--- src/rtl/sum_collector_pkg.sv ---
// Shared types and helpers for the sum_collector row buffer.
// Imported by the top module for its FSM encoding and index sizing.
package sum_collector_pkg;

   typedef enum logic {
      FILL  = 1'b0,
      DRAIN = 1'b1
   } state_t;

   // Width of a row index for a row of the given depth.
   function automatic int idx_width(input int depth);
      return (depth > 1) ? $clog2(depth) : 1;
   endfunction

endpackage

--- src/rtl/sum_collector.sv ---
// Gathers DEPTH consecutive valid sums into a row and drains the row over a
// valid/ready handshake, presenting the running row total alongside it.
module sum_collector
   import sum_collector_pkg::*;
#(
   parameter int BIT_WIDTH = 8,
   parameter int DEPTH     = 4,
   parameter int TOT_WIDTH = BIT_WIDTH + $clog2(DEPTH)
) (
   input  logic                 clk,
   input  logic                 reset,
   input  logic [BIT_WIDTH-1:0] in_sum,
   input  logic                 in_valid,
   output logic                 in_ready,
   output logic [BIT_WIDTH-1:0] out_data,
   output logic                 out_valid,
   output logic                 out_last,
   input  logic                 out_ready,
   output logic [TOT_WIDTH-1:0] row_total,
   output logic                 overrun
);

   localparam int IW = idx_width(DEPTH);
   localparam logic [IW-1:0] LAST_IDX = IW'(DEPTH - 1);

   state_t               state;
   state_t               state_nxt;
   logic [IW-1:0]        wr_idx;
   logic [IW-1:0]        rd_idx;
   logic [IW-1:0]        rd_nxt;
   logic [TOT_WIDTH-1:0] total;
   logic [BIT_WIDTH-1:0] row_buf [DEPTH];
   logic [BIT_WIDTH-1:0] data_q;
   logic                 last_q;
   logic                 overrun_q;
   logic                 accept;
   logic                 fill_done;
   logic                 handshake;
   logic                 row_done;

   assign accept    = (state == FILL) && in_valid;
   assign fill_done = accept && (wr_idx == LAST_IDX);
   assign handshake = (state == DRAIN) && out_ready;
   assign row_done  = handshake && last_q;
   assign rd_nxt    = rd_idx + IW'(1);

   always_comb begin
      state_nxt = state;
      case (state)
         FILL: begin
            if (fill_done) state_nxt = DRAIN;
            else           state_nxt = FILL;
         end
         DRAIN: begin
            if (row_done) state_nxt = FILL;
            else          state_nxt = DRAIN;
         end
         default: state_nxt = FILL;
      endcase
   end

   always_ff @(posedge clk) begin
      if (!reset) state <= FILL;
      else        state <= state_nxt;
   end

   // Row storage carries no reset; its contents only matter after a full fill.
   always_ff @(posedge clk) begin
      if (accept) row_buf[wr_idx] <= in_sum;
   end

   // Output element is prefetched so out_data/out_last come straight from flops.
   always_ff @(posedge clk) begin
      if (!reset) begin
         wr_idx    <= '0;
         rd_idx    <= '0;
         total     <= '0;
         data_q    <= '0;
         last_q    <= 1'b0;
         overrun_q <= 1'b0;
      end else begin
         if (accept) begin
            total  <= total + TOT_WIDTH'(in_sum);
            wr_idx <= fill_done ? '0 : (wr_idx + IW'(1));
         end
         if (fill_done) begin
            data_q <= row_buf[0];
            last_q <= 1'b0;
         end
         if (handshake) begin
            if (last_q) begin
               rd_idx <= '0;
               total  <= '0;
               data_q <= '0;
               last_q <= 1'b0;
            end else begin
               rd_idx <= rd_nxt;
               data_q <= row_buf[rd_nxt];
               last_q <= (rd_nxt == LAST_IDX);
            end
         end
         if (in_valid && (state == DRAIN)) overrun_q <= 1'b1;
      end
   end

   assign in_ready  = (state == FILL);
   assign out_valid = (state == DRAIN);
   assign out_data  = data_q;
   assign out_last  = last_q;
   assign row_total = total;
   assign overrun   = overrun_q;

endmodule

--- config.mk ---
export PLATFORM = asap7
export DESIGN_NAME = sum_collector
export DESIGN_NICKNAME = d
export VERILOG_FILES = /design/src/rtl/sum_collector_pkg.sv /design/src/rtl/sum_collector.sv
export SDC_FILE = /design/constraint.sdc
export NUM_CORES = 1
export LEC_CHECK = 0
export ABC_AREA = 1
export BUFFER_PORTS_ARGS = -buffer_cell BUFx2_ASAP7_75t_R
export CAP_MARGIN = 20
export CORE_ASPECT_RATIO = 0.9
export CORE_MARGIN = 0.5
export CORE_UTILIZATION = 55
export CORNER = WC
export DETAILED_ROUTE_END_ITERATION = 10
export PLACE_DENSITY = 0.77
export SYNTH_ARGS = -nofsm -noshare
export SYNTH_HDL_FRONTEND = slang
export SYNTH_SLANG_ARGS = --single-unit
--- constraint.sdc ---
# times in ps, capacitances in fF
create_clock -name clk -period 868 [get_ports clk]
set_input_delay 43.4 -clock clk [delete_from_list [all_inputs] [get_ports clk]]
set_output_delay 43.4 -clock clk [all_outputs]
set_load 5 [all_outputs]
--- asap7_excerpts/config.mk ---
# Excerpt of asap7/config.mk
# A value set with ?= is a default, which the design's own settings replace.
export DONT_USE_CELLS          = *x1p*_ASAP7* *xp*_ASAP7*
export DONT_USE_CELLS          += SDF* ICG*
export IO_PLACER_H             ?= M4
export IO_PLACER_V             ?= M5
export MIN_ROUTING_LAYER       ?= M2
export MIN_CLK_ROUTING_LAYER   ?= M4
export MAX_ROUTING_LAYER       ?= M7
--- asap7_excerpts/tech.lef ---
# Excerpt of asap7/lef/asap7_tech_1x_201209.lef
LAYER M1
  TYPE ROUTING ;
  DIRECTION VERTICAL ;
  PITCH 0.036 ;
  WIDTH 0.018 ;
END M1
LAYER M2
  TYPE ROUTING ;
  DIRECTION HORIZONTAL ;
  WIDTH 0.018 ;
  PITCH 0.045 0.036 ;
END M2
LAYER M3
  TYPE ROUTING ;
  DIRECTION VERTICAL ;
  PITCH 0.036 ;
  WIDTH 0.018 ;
END M3
LAYER M4
  TYPE ROUTING ;
  DIRECTION HORIZONTAL ;
  PITCH 0.048 ;
  WIDTH 0.024 ;
END M4
LAYER M5
  TYPE ROUTING ;
  DIRECTION VERTICAL ;
  PITCH 0.048 ;
  WIDTH 0.024 ;
END M5
LAYER M6
  TYPE ROUTING ;
  DIRECTION HORIZONTAL ;
  PITCH 0.064 ;
  WIDTH 0.032 ;
END M6
LAYER M7
  TYPE ROUTING ;
  DIRECTION VERTICAL ;
  PITCH 0.064 ;
  WIDTH 0.032 ;
  TYPE ROUTING ;
  DIRECTION VERTICAL ;
END M7
# Excerpt of asap7/lef/asap7sc7p5t_28_R_1x_220121a.lef
SITE asap7sc7p5t
  CLASS CORE ;
  SIZE 0.054 BY 0.270 ;
END asap7sc7p5t
--- asap7_excerpts/setRC.tcl ---
# Excerpt of asap7/setRC.tcl
# kohm/um and fF/um, for estimates until the routed wires are extracted.
set_layer_rc -layer M2 -resistance 4.62311E-02 -capacitance 1.84542E-01
set_layer_rc -layer M3 -resistance 3.63251E-02 -capacitance 1.53955E-01
set_layer_rc -layer M4 -resistance 2.03083E-02 -capacitance 1.89434E-01
set_layer_rc -layer M5 -resistance 1.93005E-02 -capacitance 1.71593E-01
set_layer_rc -layer M6 -resistance 1.18619E-02 -capacitance 1.76146E-01
set_layer_rc -layer M7 -resistance 1.25311E-02 -capacitance 1.47030E-01
set_wire_rc -signal -resistance 3.23151E-02 -capacitance 1.73323E-01
set_wire_rc -clock -resistance 5.13971E-02 -capacitance 1.44549E-01
--- asap7_excerpts/cells.lib ---
/* An excerpt, not the whole library; the values are those that the flow read. Cells: for some kinds
   of gate, the type with the most instances after synthesis (run 1). Some cells of the worst setup
   path after synthesis (run 1) are included. Delay tables are given for some arcs of that path, cut
   to the rows and columns near its slews and loads. Where several tables fit an arc's edges, the
   slowest sets its delay; tables that set no delay on this path are left out. Units and nominal
   conditions, the same in each file, are given once. Everything else is left out. */
/* asap7/lib/NLDM/asap7sc7p5t_AO_RVT_SS_nldm_211120.lib.gz */
library (asap7sc7p5t_AO_RVT_SS_nldm_211120) {
  delay_model : table_lookup;
  capacitive_load_unit (1,ff);
  leakage_power_unit : "1pW";
  time_unit : "1ps";
  voltage_unit : "1V";
  nom_temperature : 100;
  nom_voltage : 0.63;
  operating_conditions (PVT_0P63V_100C) {
    process : 1;
    temperature : 100;
    voltage : 0.63;
  }
  lu_table_template (delay_template_7x7_x1) {
    variable_1 : input_net_transition;
    variable_2 : total_output_net_capacitance;
  }
  cell (AO21x1_ASAP7_75t_R) {
    area : 0.08748;
    leakage_power () {
      value : 1595.57;
    }
    pin (Y) {
      direction : output;
      function : "(A1 * A2) + (B)";
    }
    pin (A1) {
      direction : input;
      capacitance : 0.514506;
    }
    pin (A2) {
      direction : input;
      capacitance : 0.528252;
    }
    pin (B) {
      direction : input;
      capacitance : 0.529141;
    }
  }
  cell (AOI21x1_ASAP7_75t_R) {
    area : 0.11664;
    pin (Y) {
      direction : output;
      function : "(!A1 * !B) + (!A2 * !B)";
      timing () {
        related_pin : "A2";
        timing_sense : negative_unate;
        timing_type : combinational;
        cell_rise (delay_template_7x7_x1) {
          index_1 ("10, 20, 40, 80");
          index_2 ("2.88, 5.76");
          values ( \
            "30.0598, 48.3105", \
            "32.6812, 50.951", \
            "37.7186, 55.9967", \
            "46.445, 66.3129" \
          );
        }
      }
    }
    pin (A1) {
      direction : input;
      capacitance : 1.02945;
    }
    pin (A2) {
      direction : input;
      capacitance : 0.885352;
    }
    pin (B) {
      direction : input;
      capacitance : 1.06635;
    }
  }
}
/* asap7/lib/NLDM/asap7sc7p5t_INVBUF_RVT_SS_nldm_220122.lib.gz */
library (asap7sc7p5t_INVBUF_RVT_SS_nldm_211120) {
  cell (INVx1_ASAP7_75t_R) {
    area : 0.04374;
    leakage_power () {
      value : 707.158;
    }
    pin (Y) {
      direction : output;
      function : "!A";
    }
    pin (A) {
      direction : input;
      capacitance : 0.578766;
    }
  }
}
/* asap7/lib/NLDM/asap7sc7p5t_OA_RVT_SS_nldm_211120.lib.gz */
library (asap7sc7p5t_OA_RVT_SS_nldm_211120) {
  lu_table_template (delay_template_7x7_x1) {
    variable_1 : input_net_transition;
    variable_2 : total_output_net_capacitance;
  }
  cell (OA211x2_ASAP7_75t_R) {
    area : 0.11664;
    pin (Y) {
      direction : output;
      function : "(A1 * B * C) + (A2 * B * C)";
      timing () {
        related_pin : "A1";
        timing_sense : positive_unate;
        timing_type : combinational;
        cell_rise (delay_template_7x7_x1) {
          index_1 ("10, 20, 40, 80");
          index_2 ("1.44, 2.88");
          values ( \
            "39.2214, 45.7299", \
            "42.1827, 48.7102", \
            "48.538, 54.9962", \
            "59.4174, 65.9883" \
          );
        }
      }
    }
    pin (A1) {
      direction : input;
      capacitance : 0.452518;
    }
    pin (A2) {
      direction : input;
      capacitance : 0.481403;
    }
    pin (B) {
      direction : input;
      capacitance : 0.364942;
    }
    pin (C) {
      direction : input;
      capacitance : 0.375156;
    }
  }
}
/* asap7/lib/NLDM/asap7sc7p5t_SEQ_RVT_SS_nldm_220123.lib */
library (asap7sc7p5t_SEQ_RVT_SS_nldm_220123) {
  lu_table_template (delay_template_7x7) {
    variable_1 : input_net_transition;
    variable_2 : total_output_net_capacitance;
  }
  cell (DFFHQNx1_ASAP7_75t_R) {
    area : 0.2916;
    leakage_power () {
      value : 3148.24;
    }
    pin (QN) {
      direction : output;
      function : "IQN";
      timing () {
        related_pin : "CLK";
        timing_sense : non_unate;
        timing_type : rising_edge;
        cell_fall (delay_template_7x7) {
          index_1 ("5, 10, 20");
          index_2 ("2.88, 5.76, 11.52");
          values ( \
            "90.3294, 109.369, 140.568", \
            "92.1511, 111.196, 142.39", \
            "95.7604, 114.813, 145.952" \
          );
        }
      }
    }
    pin (CLK) {
      direction : input;
      capacitance : 0.446638;
    }
    pin (D) {
      direction : input;
      capacitance : 0.524726;
    }
    ff (IQN,IQNN) {
      clocked_on : "CLK";
      next_state : "!D";
    }
  }
}
/* asap7/lib/NLDM/asap7sc7p5t_SIMPLE_RVT_SS_nldm_211120.lib.gz */
library (asap7sc7p5t_SIMPLE_RVT_SS_nldm_211120) {
  lu_table_template (delay_template_7x7_x1) {
    variable_1 : input_net_transition;
    variable_2 : total_output_net_capacitance;
  }
  cell (FAx1_ASAP7_75t_R) {
    area : 0.20412;
    pin (CON) {
      direction : output;
      function : "(!A * !B) + (!A * !CI) + (!B * !CI)";
      timing () {
        related_pin : "B";
        timing_sense : negative_unate;
        timing_type : combinational;
        when : "(A * !CI)";
        cell_fall (delay_template_7x7_x1) {
          index_1 ("40, 80, 160");
          index_2 ("0.72, 1.44");
          values ( \
            "33.8558, 40.5601", \
            "44.6751, 53.2477", \
            "59.0728, 70.7241" \
          );
        }
      }
    }
    pin (SN) {
      direction : output;
      function : "(A * B * !CI) + (A * !B * CI) + (!A * B * CI) + (!A * !B * !CI)";
    }
    pin (A) {
      direction : input;
      capacitance : 1.68142;
    }
    pin (B) {
      direction : input;
      capacitance : 1.83977;
    }
    pin (CI) {
      direction : input;
      capacitance : 1.3961;
    }
  }
  cell (NAND3x1_ASAP7_75t_R) {
    area : 0.16038;
    pin (Y) {
      direction : output;
      function : "(!A) + (!B) + (!C)";
      timing () {
        related_pin : "C";
        timing_sense : negative_unate;
        timing_type : combinational;
        cell_fall (delay_template_7x7_x1) {
          index_1 ("20, 40");
          index_2 ("0.72, 1.44");
          values ( \
            "16.5574, 19.7663", \
            "19.9081, 23.5321" \
          );
        }
      }
    }
    pin (A) {
      direction : input;
      capacitance : 1.2053;
    }
    pin (B) {
      direction : input;
      capacitance : 1.17111;
    }
    pin (C) {
      direction : input;
      capacitance : 1.11928;
    }
  }
  cell (XNOR2x1_ASAP7_75t_R) {
    area : 0.17496;
    pin (Y) {
      direction : output;
      function : "(A * B) + (!A * !B)";
      timing () {
        related_pin : "B";
        timing_sense : positive_unate;
        timing_type : combinational;
        when : "A";
        cell_rise (delay_template_7x7_x1) {
          index_1 ("20, 40, 80");
          index_2 ("0.72, 1.44");
          values ( \
            "31.7014, 34.9456", \
            "36.5161, 39.725", \
            "44.2024, 47.5741" \
          );
        }
      }
    }
    pin (A) {
      direction : input;
      capacitance : 1.3931;
    }
    pin (B) {
      direction : input;
      capacitance : 1.40192;
    }
  }
}
**Yosys cells after proc, flatten, opt, wreduce, memory -nomap -nowiden**

Memories as Yosys holds them, arrays and structs flattened.
Index checks and enable logic that the tools add are counted.

- Word-level logic and storage cells: 36
- Register bits after elaboration: 25
- Memories kept: 1
- Bits in writable memories: 32

Memories:

| memory | depth | width | read ports | clocked after memory_dff | wr ports | line | RTL |
|---|---|---|---|---|---|---|---|
| row_buf | 4 | 8 | 2 | 0 | 1 | sum_collector.sv:32 | `logic [BIT_WIDTH-1:0] row_buf [DEPTH];` |

- Bitwise operators: 1
- Muxes and demuxes: 16
- Reductions and logical operators: 6
- Equal/unequal tests: 2
- $add $sub $neg: 3

Operator list:

| kind | count |
|---|---|
| $mux 10 | 3 |
| $mux 8 | 3 |
| $add 10x8->10 | 1 |
| $mux 1 | 7 |
| $logic_and 1x1->1 | 5 |
| $add 2x1->2 const B | 2 |
| $eq 2x2->1 const B | 2 |
| $mux 2 | 2 |
| $pmux 1 s2 | 1 |
| $reduce_bool 2->1 | 1 |
| $not 1->1 | 1 |

**Logic depth before layout (Yosys ltp)**

Gate-level depths: netlist (run 1).

- Word-level depth: 5
- Gate-level depth with buffers: 9
- Gate-level depth less buffers: 9

**Worst setup path before layout (run 1)**

No wires, ideal clock.

- Path type: register to register
- From: register total[1], in the netlist row_total[1]
- To: register total[4], in the netlist row_total[4]
- Clock period less this slack: 446.5 ps
- Arrival time: 419.2 ps
- Slack: 421.5 ps
- Cell stages (with the launch flop): 9
- Path through: DFFHQNx1 -> INVx1 -> FAx1 -> INVx1 -> NAND3x1 -> AOI21x1 -> XNOR2x1 -> OA211x2 -> BUFx3

- Cells in the longest elaborated chain, start to end: 4

Ends and longest elaborated chain:

| item | line | RTL |
|---|---|---|
| start: declaration | sum_collector.sv:31 | `logic [TOT_WIDTH-1:0] total;` |
| start signal: assignment | sum_collector.sv:83 | `total <= total + TOT_WIDTH'(in_sum);` |
| $add 10x8->10 * | sum_collector.sv:83 |  |
| $mux 10 * | sum_collector.sv:82 | `if (accept) begin` |
| $mux 10 | sum_collector.sv:91 | `if (last_q) begin` |
| $mux 10 * | sum_collector.sv:90 | `if (handshake) begin` |

Every way passes the cells marked *; elsewhere a longest branch is shown, timed or not.
A chain may end at the register's enable or synchronous reset.

**Final worst setup path (run 1)**

- From: register state, in the netlist out_valid
- To: register data_q[6], in the netlist out_data[6]

- Cells in the longest elaborated chain, start to end: 4
- Elaborated cells on any way between the ends: 6

Ends and longest elaborated chain:

| item | line | RTL |
|---|---|---|
| start: declaration | sum_collector.sv:26 | `state_t state;` |
| start signal: assignment | sum_collector.sv:64 | `else state <= state_nxt;` |
| $not 1->1 | sum_collector.sv:41 | `assign accept = (state == FILL) && in_valid;` |
| $logic_and 1x1->1 | sum_collector.sv:41 |  |
| $logic_and 1x1->1 | sum_collector.sv:42 | `assign fill_done = accept && (wr_idx == LAST_IDX);` |
| $reduce_bool 2->1 (no line) | - |  |
| end signal: assignment | sum_collector.sv:87 | `data_q <= row_buf[0];` |
| end signal: assignment | sum_collector.sv:98 | `data_q <= row_buf[rd_nxt];` |
| end: declaration | sum_collector.sv:33 | `logic [BIT_WIDTH-1:0] data_q;` |

Several ways; a longest one is shown, not always the timed one.

**Cells and area after synthesis (run 1), for the excerpt's cell types**

Cells by type:

| library cell | count | area of all instances (um^2) |
|---|---|---|
| AO21x1 | 59 | 5.161 |
| DFFHQNx1 | 57 | 16.621 |
| INVx1 | 57 | 2.493 |
| AOI21x1 | 15 | 1.750 |
| OA211x2 | 5 | 0.583 |
| NAND3x1 | 2 | 0.321 |
| FAx1 | 1 | 0.204 |
| XNOR2x1 | 1 | 0.175 |
| other types (24) | 171 | 17.438 |
| total | 368 | 44.746 |

**Slew, load and delay along the worst setup path after synthesis (run 1)**

No wires, ideal clock.

- Path type: register to register
- Clock arrival at the launching flip-flop: 0.0 ps

Arc by arc:

| library cell | pins | edges | input transition (ps) | load (fF) | arc delay (ps) | output arrival (ps) |
|---|---|---|---|---|---|---|
| DFFHQNx1 | CLK->QN | rise->fall | 0.0 | 3.71 | 94.0 | 94.0 |
| INVx1 | A->Y | fall->rise | 62.7 | 8.25 | 79.9 | 173.9 |
| FAx1 | B->CON | rise->fall | 125.2 | 0.58 | 50.8 | 224.7 |
| INVx1 | A->Y | fall->rise | 54.7 | 1.64 | 31.8 | 256.5 |
| NAND3x1 | C->Y | rise->fall | 38.2 | 1.41 | 23.0 | 279.6 |
| AOI21x1 | A2->Y | fall->rise | 27.2 | 3.30 | 37.2 | 316.7 |
| XNOR2x1 | B->Y | rise->rise | 59.6 | 0.45 | 39.1 | 355.8 |
| OA211x2 | A1->Y | rise->rise | 24.7 | 0.59 | 39.8 | 395.6 |
| BUFx3 | A->Y | rise->rise | 16.9 | 0.52 | 23.6 | 419.2 |

- Arrival time: 419.2 ps
- Required time: 840.7 ps
- Slack: 421.5 ps

==> results of run 1 <==
cells in the final DEF, fill, tap and decap left out:
master / n
AOI221x1: 6
BUFx4f: 3
INVx1: 57
XNOR2x2: 1
NOR2x1: 52
NAND2x1: 25
AND3x1: 3
AND2x4: 1
OR3x1: 6
OA21x2: 17
INVx3: 3
XOR2x2: 5
OA211x2: 5
OA22x2: 4
OR2x2: 1
BUFx2: 54
OAI22x1: 1
XNOR2x1: 1
DFFHQNx1: 57
INVx2: 9
NAND2x2: 3
OAI21x1: 5
AOI21x1: 15
FAx1: 1
NOR2x2: 4
AOI22x1: 2
NAND3x1: 2
AND2x2: 5
AO22x1: 4
BUFx10: 1
AO21x1: 59
per-stage QoR:
step	instance area, um2	hold slack [ps]	cells
6_report	49.6	12.8	474
5_1_grt	49.6	5.63	474
4_1_cts	49.6	12.2	474
3_5_place_dp	47.5	89.5	448
3_3_place_gp	47.5	90.8	448
2_1_floorplan	44.7	56.1	368
flip-flops by register name (all words and copies together) (netlist names):
register	cells
rd_idx	2
wr_idx	2
out_last	1
overrun	1
row_total	10
row_buf	32
out_valid	1
out_data	8
worst min-delay path: stages:
cell	delay (ps)
BUFx2	23
BUFx2	33
AO21x1	33
path summary, 6_finish.rpt:
path | startpoint | slack, ps | end | depth (start not counted)
max reg2reg | out_valid | 388 | out_data[6] | 7
max | out_valid | 388 | out_data[6] | 7
min | in_sum[6] | 13 | row_buf[3][6] | 3
min reg2reg | out_data[2] | 90 | out_data[2] | 1
synth_stat cells, drive strengths merged:
cell     n  share of area [%]
OAI22    1               0.33
OA211    5                1.3
NOR2    56                 11
AOI21   15                3.9
FA       1               0.46
OR3      6                1.2
OA21    17                3.9
AOI22    2               0.65
NAND3    2               0.72
AND3     3               0.59
BUF     15                3.4
OR2      1               0.20
OAI21    5                1.3
INV     68                7.1
AND2     6                1.3
DFFHQN  57                 37
XOR2     5                1.8
AO21    59                 12
OA22     4                1.3
XNOR2    2               0.75
AO22     4                1.2
NAND2   28                5.9
AOI221   6                2.7
area by class of cell:
cell class	count	area share, %
well taps	62	3.64
multi-input cells	228	47.3
clock inverters	1	0.147
inverters	68	6.38
flip-flops and latches	57	33.5
clock buffers	15	2.73
repair buffers	43	6.32
cell families after synthesis:
logic type               after synthesis  share of synthesized area (%)
AO/OA/AOI/OAI                        118                           28.1
XOR/XNOR                               7                           2.54
adder cells (fa/ha/maj)                1                          0.456
buffers and inverters                 83                           10.4
flip-flops                            57                           37.1
AND/OR/NAND/NOR                      102                           21.3
timing repair:
action,4_1_cts,5_1_grt
endpoints found under the setup margin,0,0
hold buffers,10,0
hold endpoints to repair,29,0
per-layer routing:
layer,part of all wire [%],up-vias,GRT usage [%],routed length [um]
M7,0,-,0,0
M3,47,119,18.3,347
M2,43,1579,22.8,320
M5,1.8,0,2.25,13
M6,0,0,0,0
M4,7.6,19,4.01,56
M1,-,1255,-,-
power by group through the flow:
stage,registers (W),logic [W],clock network (W)
finish,0.0000883,0.0000474,0.0000407
global route,0.0000889,0.0000498,0.0000429
CTS,0.0000883,0.0000475,0.0000410
detailed placement,0.0000908,0.0000468,0
global placement,0.0000908,0.0000463,0
floorplan,0.0000897,0.0000421,0
==> insert_results.sql, run 1 <==
INSERT INTO impl_metrics (metric_group, metric, value, unit) VALUES
('status', 'run_status', 'completed', ''),
('power_and_ir_drop', 'sw_ratio', '30.2', '%'),
('placed_design', 'gp_congestion', '0.533', ''),
('critical_path', 'crit_arrival', '552', 'ps'),
('global_routing', 'vias_in_the_first_global_route', '2753', ''),
('sta', 'worstMarginPinSlew', '223', 'ps'),
('routing', 'detail-route-antenna-nets', '0', ''),
('routing', 'detail_route.first_pass.iterations', '3', ''),
('cells_and_area', 'syn_to_final_growth', '10.9', '%'),
('critical_path', 'timing.critical_path.buf_inv', '1', ''),
('routing', 'vias', '2972', ''),
('cells_and_area', 'final.fill_count', '431', ''),
('sta', 'grt_setup_unrepaired', 'no', ''),
('placed_design', 'dp_slack', '397', 'ps'),
('critical_path', 'critPathTopFamily', 'simple AND/OR/NAND/NOR gates', ''),
('job', 'max-cap-violations', '0', ''),
('power_and_ir_drop', 'vdd_drop_max', '0.000988', 'V'),
('cells_and_area', 'register_area', '16.6', 'um2'),
('floorplanning', 'core-area', '79.1', 'um2'),
('critical_path', 'critPathMostFrequentCell', 'NOR2x2', ''),
('sta', 'totalNegativeSetupSlack', '0', 'ps'),
('clock_tree', 'cts_tree', 'done', ''),
('clock_tree', 'cts.clk_slew.worst_paths', '49', 'ps'),
('floorplanning', 'die_y', '9.56', 'um'),
('yosys', 'synthesis.yosys.warnings', '1', ''),
('floorplanning', 'design.die.area', '100', 'um2'),
('power_and_ir_drop', 'switching_pwr', '0.0000534', 'W'),
('power_and_ir_drop', 'power_report.internal_total', '0.000123', 'W'),
('critical_path', 'critPathMaxStageDelay', '117', 'ps'),
('critical_path', 'worst-endpoint-required', '939', 'ps'),
('power_and_ir_drop', 'leakage', '564', 'nW'),
('clock_tree', 'cts_sinks', '57', ''),
('clock_tree', 'root_buffer', 'BUFx2', ''),
('yosys', 'synth.distinct_cells', '32', ''),
('cells_and_area', 'layout_net_count', '420', ''),
('floorplanning', 'starting_density', '56.6', '%'),
('critical_path', 'worst-path-max-fanout', '24', ''),
('yosys', 'synthesis.area', '44.7', 'um2'),
('cells_and_area', 'multiInputGateArea', '23.5', 'um2'),
('floorplanning', 'rows', '31', ''),
('yosys', 'syn-mean-instance-area', '0.122', 'um2'),
('critical_path', 'critPathLaunchType', 'flip-flop', ''),
('floorplanning', 'i_o_pin_count', '34', ''),
('min_path', 'min_path_type', 'input pin to flip-flop', ''),
('global_routing', 'pin_count_of_the_biggest_net_entering_global_routing', '25', ''),
('cells_and_area', 'fraction_of_layout_cells_with_a_size_suffix_above_1', '28.2', '%'),
('routing', 'remaining_drc_errors', '0', ''),
('routing', 'via_count_normalized_by_instance_count', '6.27', ''),
('sta', 'finalCriticalPeriod', '480', 'ps'),
('global_routing', 'grt_first_pass_wirelength', '1220', 'um'),
('routing', 'totalWireLength', '738', 'um'),
('sta', 'timing_max_transition_violations_final', '0', ''),
('yosys', 'syn-instance-count', '368', ''),
('global_routing', 'grt_use_total', '9.70', '%'),
('clock_tree', 'tritoncts.num_buffers', '9', ''),
('sta', 'layout_worst_path_cycle_share', '55.3', '%'),
('critical_path', 'critical_path.cell_chain', 'AND2x4, NAND2x2, NOR2x2, NOR2x2, INVx2, OA211x2, AOI21x1', ''),
('sta', 'fin_ws', '388', 'ps'),
('clock_tree', 'h_tree_depth_reported_by_cts', '3', ''),
('yosys', 'share_of_synthesized_area_occupied_by_flip_flops_and_latches', '37.1', '%'),
('critical_path', 'crit_path_end_kind', 'flip-flop', ''),
('cells_and_area', 'final_core_utilization', '62.7', '%'),
('yosys', 'synthesis.nets', '381', ''),
('critical_path', 'timing.critical_path.slowest_stage_cell', 'DFFHQNx1', ''),
('sta', 'worst_clock_skew', '10.0', 'ps'),
('power_and_ir_drop', 'power_frac_comb', '26.9', '%'),
('clock_tree', 'post_cts_resize_count', '0', ''),
('routing', 'iteration_0_drc_count_of_the_detailed_router', '38', ''),
('sta', 'slew_headroom', '30.3', '%'),
('critical_path', 'path_class', 'flip-flop to flip-flop', ''),
('sta', 'setup_violations', '0', '');
No activity file was read; power rests on OpenSTA's default activity.
==> inputs of run 2 (changes only) <==
==> constraint.sdc (replaced) <==
# times in ps, capacitances in fF
create_clock -name clk -period 486 [get_ports clk]
set_input_delay 24.3 -clock clk [delete_from_list [all_inputs] [get_ports clk]]
set_output_delay 24.3 -clock clk [all_outputs]
set_load 5 [all_outputs]
==> insert_results.sql, run 2 (synthesized netlist as in run 1, its figures left out) <==
INSERT INTO impl_metrics (metric_group, metric, value, unit) VALUES
('routing', 'iteration_0_drc_count_of_the_detailed_router', '87', ''),
('placed_design', 'placed_cells', '451', ''),
('sta', 'fmax', '2260', 'MHz'),
('cells_and_area', 'syn_to_final_growth', '13.4', '%'),
('power_and_ir_drop', 'power-per-cell-area', '6270', 'nW/um2'),
('clock_tree', 'root_buffer', 'BUFx2', ''),
('critical_path', 'critical_path.cell_chain', 'AND2x4, NAND2x2, NOR2x2, NOR2x2, INVx2, OA211x2, AOI21x1', ''),
('min_path', 'min_delay_path_depth', '3', ''),
('sta', 'worstMarginPinSlew', '213', 'ps'),
('clock_tree', 'cts_tree', 'done', ''),
('global_routing', 'grt_use_total', '10.2', '%'),
('routing', 'totalWireLength', '761', 'um'),
('routing', 'via_count_normalized_by_instance_count', '6.28', ''),
('clock_tree', 'insertion_delay', '92', 'ps'),
('global_routing', 'vias_in_the_first_global_route', '2909', ''),
('routing', 'remaining_drc_errors', '0', ''),
('clock_tree', 'post_cts_resize_count', '0', ''),
('critical_path', 'critPathMostFrequentCell', 'NOR2x2', ''),
('sta', 'setup_violations', '0', ''),
('critical_path', 'critPathLaunchType', 'flip-flop', ''),
('sta', 'slew_headroom', '33.4', '%'),
('placed_design', 'gp_congestion', '0.545', ''),
('routing', 'wl_m2', '331', 'um'),
('global_routing', 'grt_remaining_overflow', '0', ''),
('cells_and_area', 'fraction_of_layout_cells_with_a_size_suffix_above_1', '30.5', '%'),
('critical_path', 'worst-path-max-fanout', '11', ''),
('clock_tree', 'maximum_number_of_buffers_from_clock_root_to_sink', '2', ''),
('floorplanning', 'design.die.area', '100', 'um2'),
('routing', 'vias', '3066', ''),
('sta', 'timing_hold_violations_final', '0', ''),
('sta', 'worst_clock_skew', '8.67', 'ps'),
('sta', 'finalCriticalPeriod', '442', 'ps'),
('clock_tree', 'h_tree_depth_reported_by_cts', '3', ''),
('routing', 'detail_route.first_pass.iterations', '4', ''),
('cells_and_area', 'largest_register_ffs', '32', ''),
('critical_path', 'crit_arrival', '511', 'ps'),
('placed_design', 'dp_hpwl', '573', 'um'),
('critical_path', 'crit_path_end_kind', 'flip-flop', ''),
('min_path', 'min_path_type', 'input pin to flip-flop', ''),
('placed_design', 'port_buffers', '33', ''),
('power_and_ir_drop', 'leakage', '583', 'nW'),
('sta', 'timing_max_transition_violations_final', '0', ''),
('clock_tree', 'tritoncts.num_buffers', '9', ''),
('routing', 'detail-route-antenna-nets', '0', ''),
('cells_and_area', 'instances_no_fill', '488', ''),
('job', 'max-cap-violations', '0', ''),
('routing', 'drt-wirelength-per-cell', '1.56', 'um'),
('global_routing', 'grt_first_pass_wirelength', '1310', 'um'),
('sta', 'layout_worst_path_cycle_share', '91.0', '%'),
('floorplanning', 'rows', '31', ''),
('power_and_ir_drop', 'vdd_drop_max', '0.00183', 'V'),
('clock_tree', 'cts_setup_buffers', '0', ''),
('sta', 'grt_setup_unrepaired', 'no', ''),
('clock_tree', 'cts_sinks', '57', ''),
('routing', 'wl_m3', '359', 'um'),
('floorplanning', 'die_y', '9.56', 'um'),
('cells_and_area', 'stdcell_area', '50.7', 'um2'),
('clock_tree', 'cts.clk_slew.worst_paths', '47', 'ps'),
('cells_and_area', 'n_antenna_cell', '0', ''),
('floorplanning', 'core-area', '79.1', 'um2'),
('cells_and_area', 'largest_register', 'row_buf', ''),
('routing', 'wl_m4', '61', 'um'),
('sta', 'totalNegativeSetupSlack', '0', 'ps'),
('placed_design', 'placement.cell_area', '47.7', 'um2'),
('critical_path', 'critPathMaxStageDelay', '116', 'ps'),
('floorplanning', 'die_x', '10.5', 'um'),
('floorplanning', 'i_o_pin_count', '34', ''),
('critical_path', 'worst-endpoint-required', '555', 'ps'),
('global_routing', 'pin_count_of_the_biggest_net_entering_global_routing', '19', ''),
('cells_and_area', 'most-common-layout-cells', '67 x BUFx2, 59 x AO21x1, 57 x INVx1, 57 x DFFHQNx1, 52 x NOR2x1', ''),
('status', 'run_status', 'completed', ''),
('critical_path', 'path_class', 'flip-flop to flip-flop', ''),
('critical_path', 'r2r.worst_path.cells', '7', ''),
('cells_and_area', 'commonest_non_fill_non_tap_cell_in_the_layout', 'BUFx2', ''),
('critical_path', 'timing.critical_path.slowest_stage_cell', 'DFFHQNx1', ''),
('cells_and_area', 'layout_net_count', '435', ''),
('floorplanning', 'starting_density', '56.6', '%'),
('cells_and_area', 'final.fill_count', '456', '');
-- run 2: changes by cell type in the layout (fill, tap and decap cells not counted) --
cell,before,now
BUFx2,54,67
BUFx10,1,2
BUFx3,0,1
BUFx4f,3,2
-- run 2: final cells by class --
type                            count  area [um2]  area share [%]
Multi-Input combinational cell    228        23.5            46.2
Sequential cell                    57        16.6            32.8
Tap cell                           62        1.81            3.56
Clock buffer                       14        1.37            2.70
Timing Repair Buffer               58        4.24            8.36
Inverter                           68        3.16            6.24
Clock inverter                      1      0.0729           0.144
-- run 2: timing repair --
action / CTS / global route
setup endpoints to repair: 0 / 0
hold buffers: 20 / 2
hold endpoints to repair: 36 / 4
-- run 2: per-layer routing --
metal,up-vias,track usage [%],share of wire (%)
M1,1285,-,-
M5,0,2.68,1.1
M4,20,3.08,8.0
M7,-,0,0
M2,1620,24.6,43
M3,141,19.5,47
M6,0,0,0
-- run 2: where the power goes --
part | switching [W] | leakage [nW] | internal [W]
clock | 0.0000386 | 22.7 | 0.0000359
sequential | 0.0000147 | 166 | 0.000143
combinational | 0.0000420 | 394 | 0.0000436
-- run 2: worst max-delay path, delay by kind of cell (launching register included) --
family	cells	cell delay (ps)
buf+inv	1	22
flops	1	116
simple gates	4	200
compound gates	2	78
-- run 2: worst paths after layout --
| kind | startpoint | endpoint | slack [ps] |
|---|---|---|---|
| min | reset | wr_idx[0] | 7 |
| max | out_valid | out_data[6] | 44 |
| min reg2reg | out_data[4] | out_data[4] | 90 |
| max reg2reg | out_valid | out_data[6] | 44 |
-- run 2: metrics by stage --
| stage | utilization [%] | worst slack, ps | hold slack, ps | total power [W] |
|---|---|---|---|---|
| finish | 64.1 | 43.6 | 7.28 | 0.000318 |
| floorplan | - | 39.5 | 37.0 | 0.000235 |
| detailed placement | 60.3 | 54.0 | 73.7 | 0.000246 |
| global placement | 60.3 | 63.9 | 73.2 | 0.000245 |
| global route | 64.1 | 28.3 | 1.10 | 0.000328 |
| CTS | 64.0 | 44.5 | 1.74 | 0.000319 |
==> inputs of run 3 (changes only) <==
--- a/config.mk
+++ b/config.mk
@@ -14,6 +14,7 @@
 export CORNER = WC
 export DETAILED_ROUTE_END_ITERATION = 10
 export PLACE_DENSITY = 0.77
+export RECOVER_POWER = 25
 export SYNTH_ARGS = -nofsm -noshare
 export SYNTH_HDL_FRONTEND = slang
 export SYNTH_SLANG_ARGS = --single-unit
==> insert_results.sql, run 3 (synthesized netlist as in run 1, its figures left out) <==
INSERT INTO impl_metrics (metric_group, metric, value, unit) VALUES
('cells_and_area', 'commonest_non_fill_non_tap_cell_in_the_layout', 'BUFx2', ''),
('critical_path', 'critPathLaunchType', 'flip-flop', ''),
('global_routing', 'grt_remaining_overflow', '0', ''),
('sta', 'finalCriticalPeriod', '442', 'ps'),
('floorplanning', 'core-area', '79.1', 'um2'),
('critical_path', 'path_class', 'flip-flop to flip-flop', ''),
('critical_path', 'critPathTopFamily', 'simple AND/OR/NAND/NOR gates', ''),
('sta', 'setup_violations', '0', ''),
('global_routing', 'vias_in_the_first_global_route', '2909', ''),
('placed_design', 'dp_hpwl', '573', 'um'),
('critical_path', 'worst-endpoint-required', '555', 'ps'),
('routing', 'detail_route.first_pass.iterations', '4', ''),
('routing', 'detail-route-antenna-nets', '0', ''),
('min_path', 'min_path_type', 'input pin to flip-flop', ''),
('routing', 'via_count_normalized_by_instance_count', '6.28', ''),
('critical_path', 'critical_path.cell_chain', 'AND2x4, NAND2x2, NOR2x2, NOR2x2, INVx2, OA211x2, AOI21x1', ''),
('placed_design', 'placement.cell_area', '47.7', 'um2'),
('cells_and_area', 'n_antenna_cell', '0', ''),
('power_and_ir_drop', 'power_frac_comb', '27.0', '%'),
('sta', 'timing_max_transition_violations_final', '0', ''),
('power_and_ir_drop', 'switching_pwr', '0.0000952', 'W'),
('clock_tree', 'cts.clk_slew.worst_paths', '47', 'ps'),
('power_and_ir_drop', 'power-per-cell-area', '6270', 'nW/um2'),
('floorplanning', 'die_y', '9.56', 'um'),
('floorplanning', 'die_x', '10.5', 'um'),
('sta', 'worst_clock_skew', '8.67', 'ps'),
('critical_path', 'worst-path-max-fanout', '11', ''),
('clock_tree', 'post_cts_resize_count', '0', ''),
('clock_tree', 'tritoncts.num_buffers', '9', ''),
('sta', 'totalNegativeSetupSlack', '0', 'ps'),
('power_and_ir_drop', 'clockPowerShare', '23.4', '%'),
('critical_path', 'timing.critical_path.slowest_stage_cell', 'DFFHQNx1', ''),
('floorplanning', 'rows', '31', ''),
('critical_path', 'critPathMostFrequentCell', 'NOR2x2', ''),
('power_and_ir_drop', 'power.share.sequential', '49.5', '%'),
('clock_tree', 'insertion_delay', '92', 'ps'),
('placed_design', 'gp_congestion', '0.545', ''),
('routing', 'totalWireLength', '761', 'um'),
('critical_path', 'crit_path_end_kind', 'flip-flop', ''),
('power_and_ir_drop', 'power_report.internal_total', '0.000222', 'W'),
('clock_tree', 'h_tree_depth_reported_by_cts', '3', ''),
('cells_and_area', 'final.fill_count', '456', ''),
('cells_and_area', 'largest_register_ffs', '32', ''),
('routing', 'drt-wirelength-per-cell', '1.56', 'um'),
('clock_tree', 'cts_tree', 'done', ''),
('sta', 'layout_worst_path_cycle_share', '91.0', '%'),
('floorplanning', 'i_o_pin_count', '34', ''),
('floorplanning', 'starting_density', '56.6', '%'),
('cells_and_area', 'stdcell_area', '50.7', 'um2'),
('cells_and_area', 'syn_to_final_growth', '13.3', '%'),
('power_and_ir_drop', 'vdd_drop_max', '0.00183', 'V'),
('floorplanning', 'design.die.area', '100', 'um2'),
('sta', 'slew_headroom', '33.4', '%'),
('sta', 'grt_setup_unrepaired', 'no', ''),
('clock_tree', 'root_buffer', 'BUFx2', ''),
('critical_path', 'timing.critical_path.buf_inv', '1', ''),
('cells_and_area', 'most-common-layout-cells', '67 x BUFx2, 59 x INVx1, 59 x AO21x1, 57 x DFFHQNx1, 52 x NOR2x1', ''),
('job', 'max-cap-violations', '0', ''),
('power_and_ir_drop', 'leakage', '581', 'nW'),
('critical_path', 'crit_arrival', '511', 'ps'),
('power_and_ir_drop', 'sw_ratio', '29.9', '%'),
('critical_path', 'critPathMaxStageDelay', '116', 'ps'),
('clock_tree', 'maximum_number_of_buffers_from_clock_root_to_sink', '2', ''),
('cells_and_area', 'layout_net_count', '435', ''),
('sta', 'timing_hold_violations_final', '0', ''),
('sta', 'worstMarginPinSlew', '213', 'ps'),
('sta', 'fmax', '2260', 'MHz'),
('cells_and_area', 'fraction_of_layout_cells_with_a_size_suffix_above_1', '30.0', '%'),
('routing', 'vias', '3066', ''),
('routing', 'iteration_0_drc_count_of_the_detailed_router', '87', ''),
('clock_tree', 'cts_sinks', '57', ''),
('routing', 'remaining_drc_errors', '0', ''),
('cells_and_area', 'largest_register', 'row_buf', ''),
('global_routing', 'pin_count_of_the_biggest_net_entering_global_routing', '19', ''),
('global_routing', 'grt_first_pass_wirelength', '1310', 'um'),
('placed_design', 'port_buffers', '33', ''),
('status', 'run_status', 'completed', ''),
('critical_path', 'reg2reg_setup_slack', '44', 'ps'),
('global_routing', 'grt_use_total', '10.2', '%');
run 3: layer usage:
metal	wire [um]	GRT usage [%]	share of wire (%)	vias up
M1	-	-	-	1285
M2	331	24.6	43	1620
M3	359	19.5	47	141
M4	61	3.08	8.0	20
M5	8	2.68	1.1	0
M6	0	0	0	0
M7	0	0	0	-
run 3: cell type report:
type / instances / area [um2] / share of cell area, %
multi-input combinational: 228 / 23.5 / 46.3
sequential: 57 / 16.6 / 32.8
timing repair buffer: 58 / 4.24 / 8.37
inverter: 68 / 3.12 / 6.15
tap: 62 / 1.81 / 3.57
clock buffer: 14 / 1.37 / 2.70
clock inverter: 1 / 0.0729 / 0.144
run 3: tightest hold or removal path: stages:
cell and delay [ps]:
BUFx2 23, BUFx2 41, AND3x1 32
run 3: stage by stage:
stage,power (W),utilization [%],hold slack [ps],cells,worst slack [ps]
floorplan,0.000235,-,37.0,368,39.5
global placement,0.000245,60.3,73.2,451,63.9
detailed placement,0.000246,60.3,73.7,451,54.0
CTS,0.000319,64.0,1.74,486,44.5
global route,0.000328,64.1,1.10,488,28.3
finish,0.000318,64.1,7.28,488,43.6
run 3: final timing paths:
check | endpoint | start | depth (start not counted)
worst min-delay path | wr_idx[0] | reset | 3
worst max register to register | out_data[6] | out_valid | 7
worst min register to register | out_data[4] | out_data[4] | 1
worst max-delay path | out_data[6] | out_valid | 7
run 3: timing repair:
item                      in CTS  in global routing
hold endpoints to repair      36                  4
hold buffers                  20                  2
setup buffers                  0                  0
run 3: power groups by stage:
stage | Combinational [W] | Clock [W] | Sequential, W
2_1_floorplan | 0.0000750 | 0 | 0.000160
3_3_place_gp | 0.0000826 | 0 | 0.000162
3_5_place_dp | 0.0000835 | 0 | 0.000162
4_1_cts | 0.0000860 | 0.0000751 | 0.000158
5_1_grt | 0.0000905 | 0.0000786 | 0.000159
6_report | 0.0000859 | 0.0000745 | 0.000158
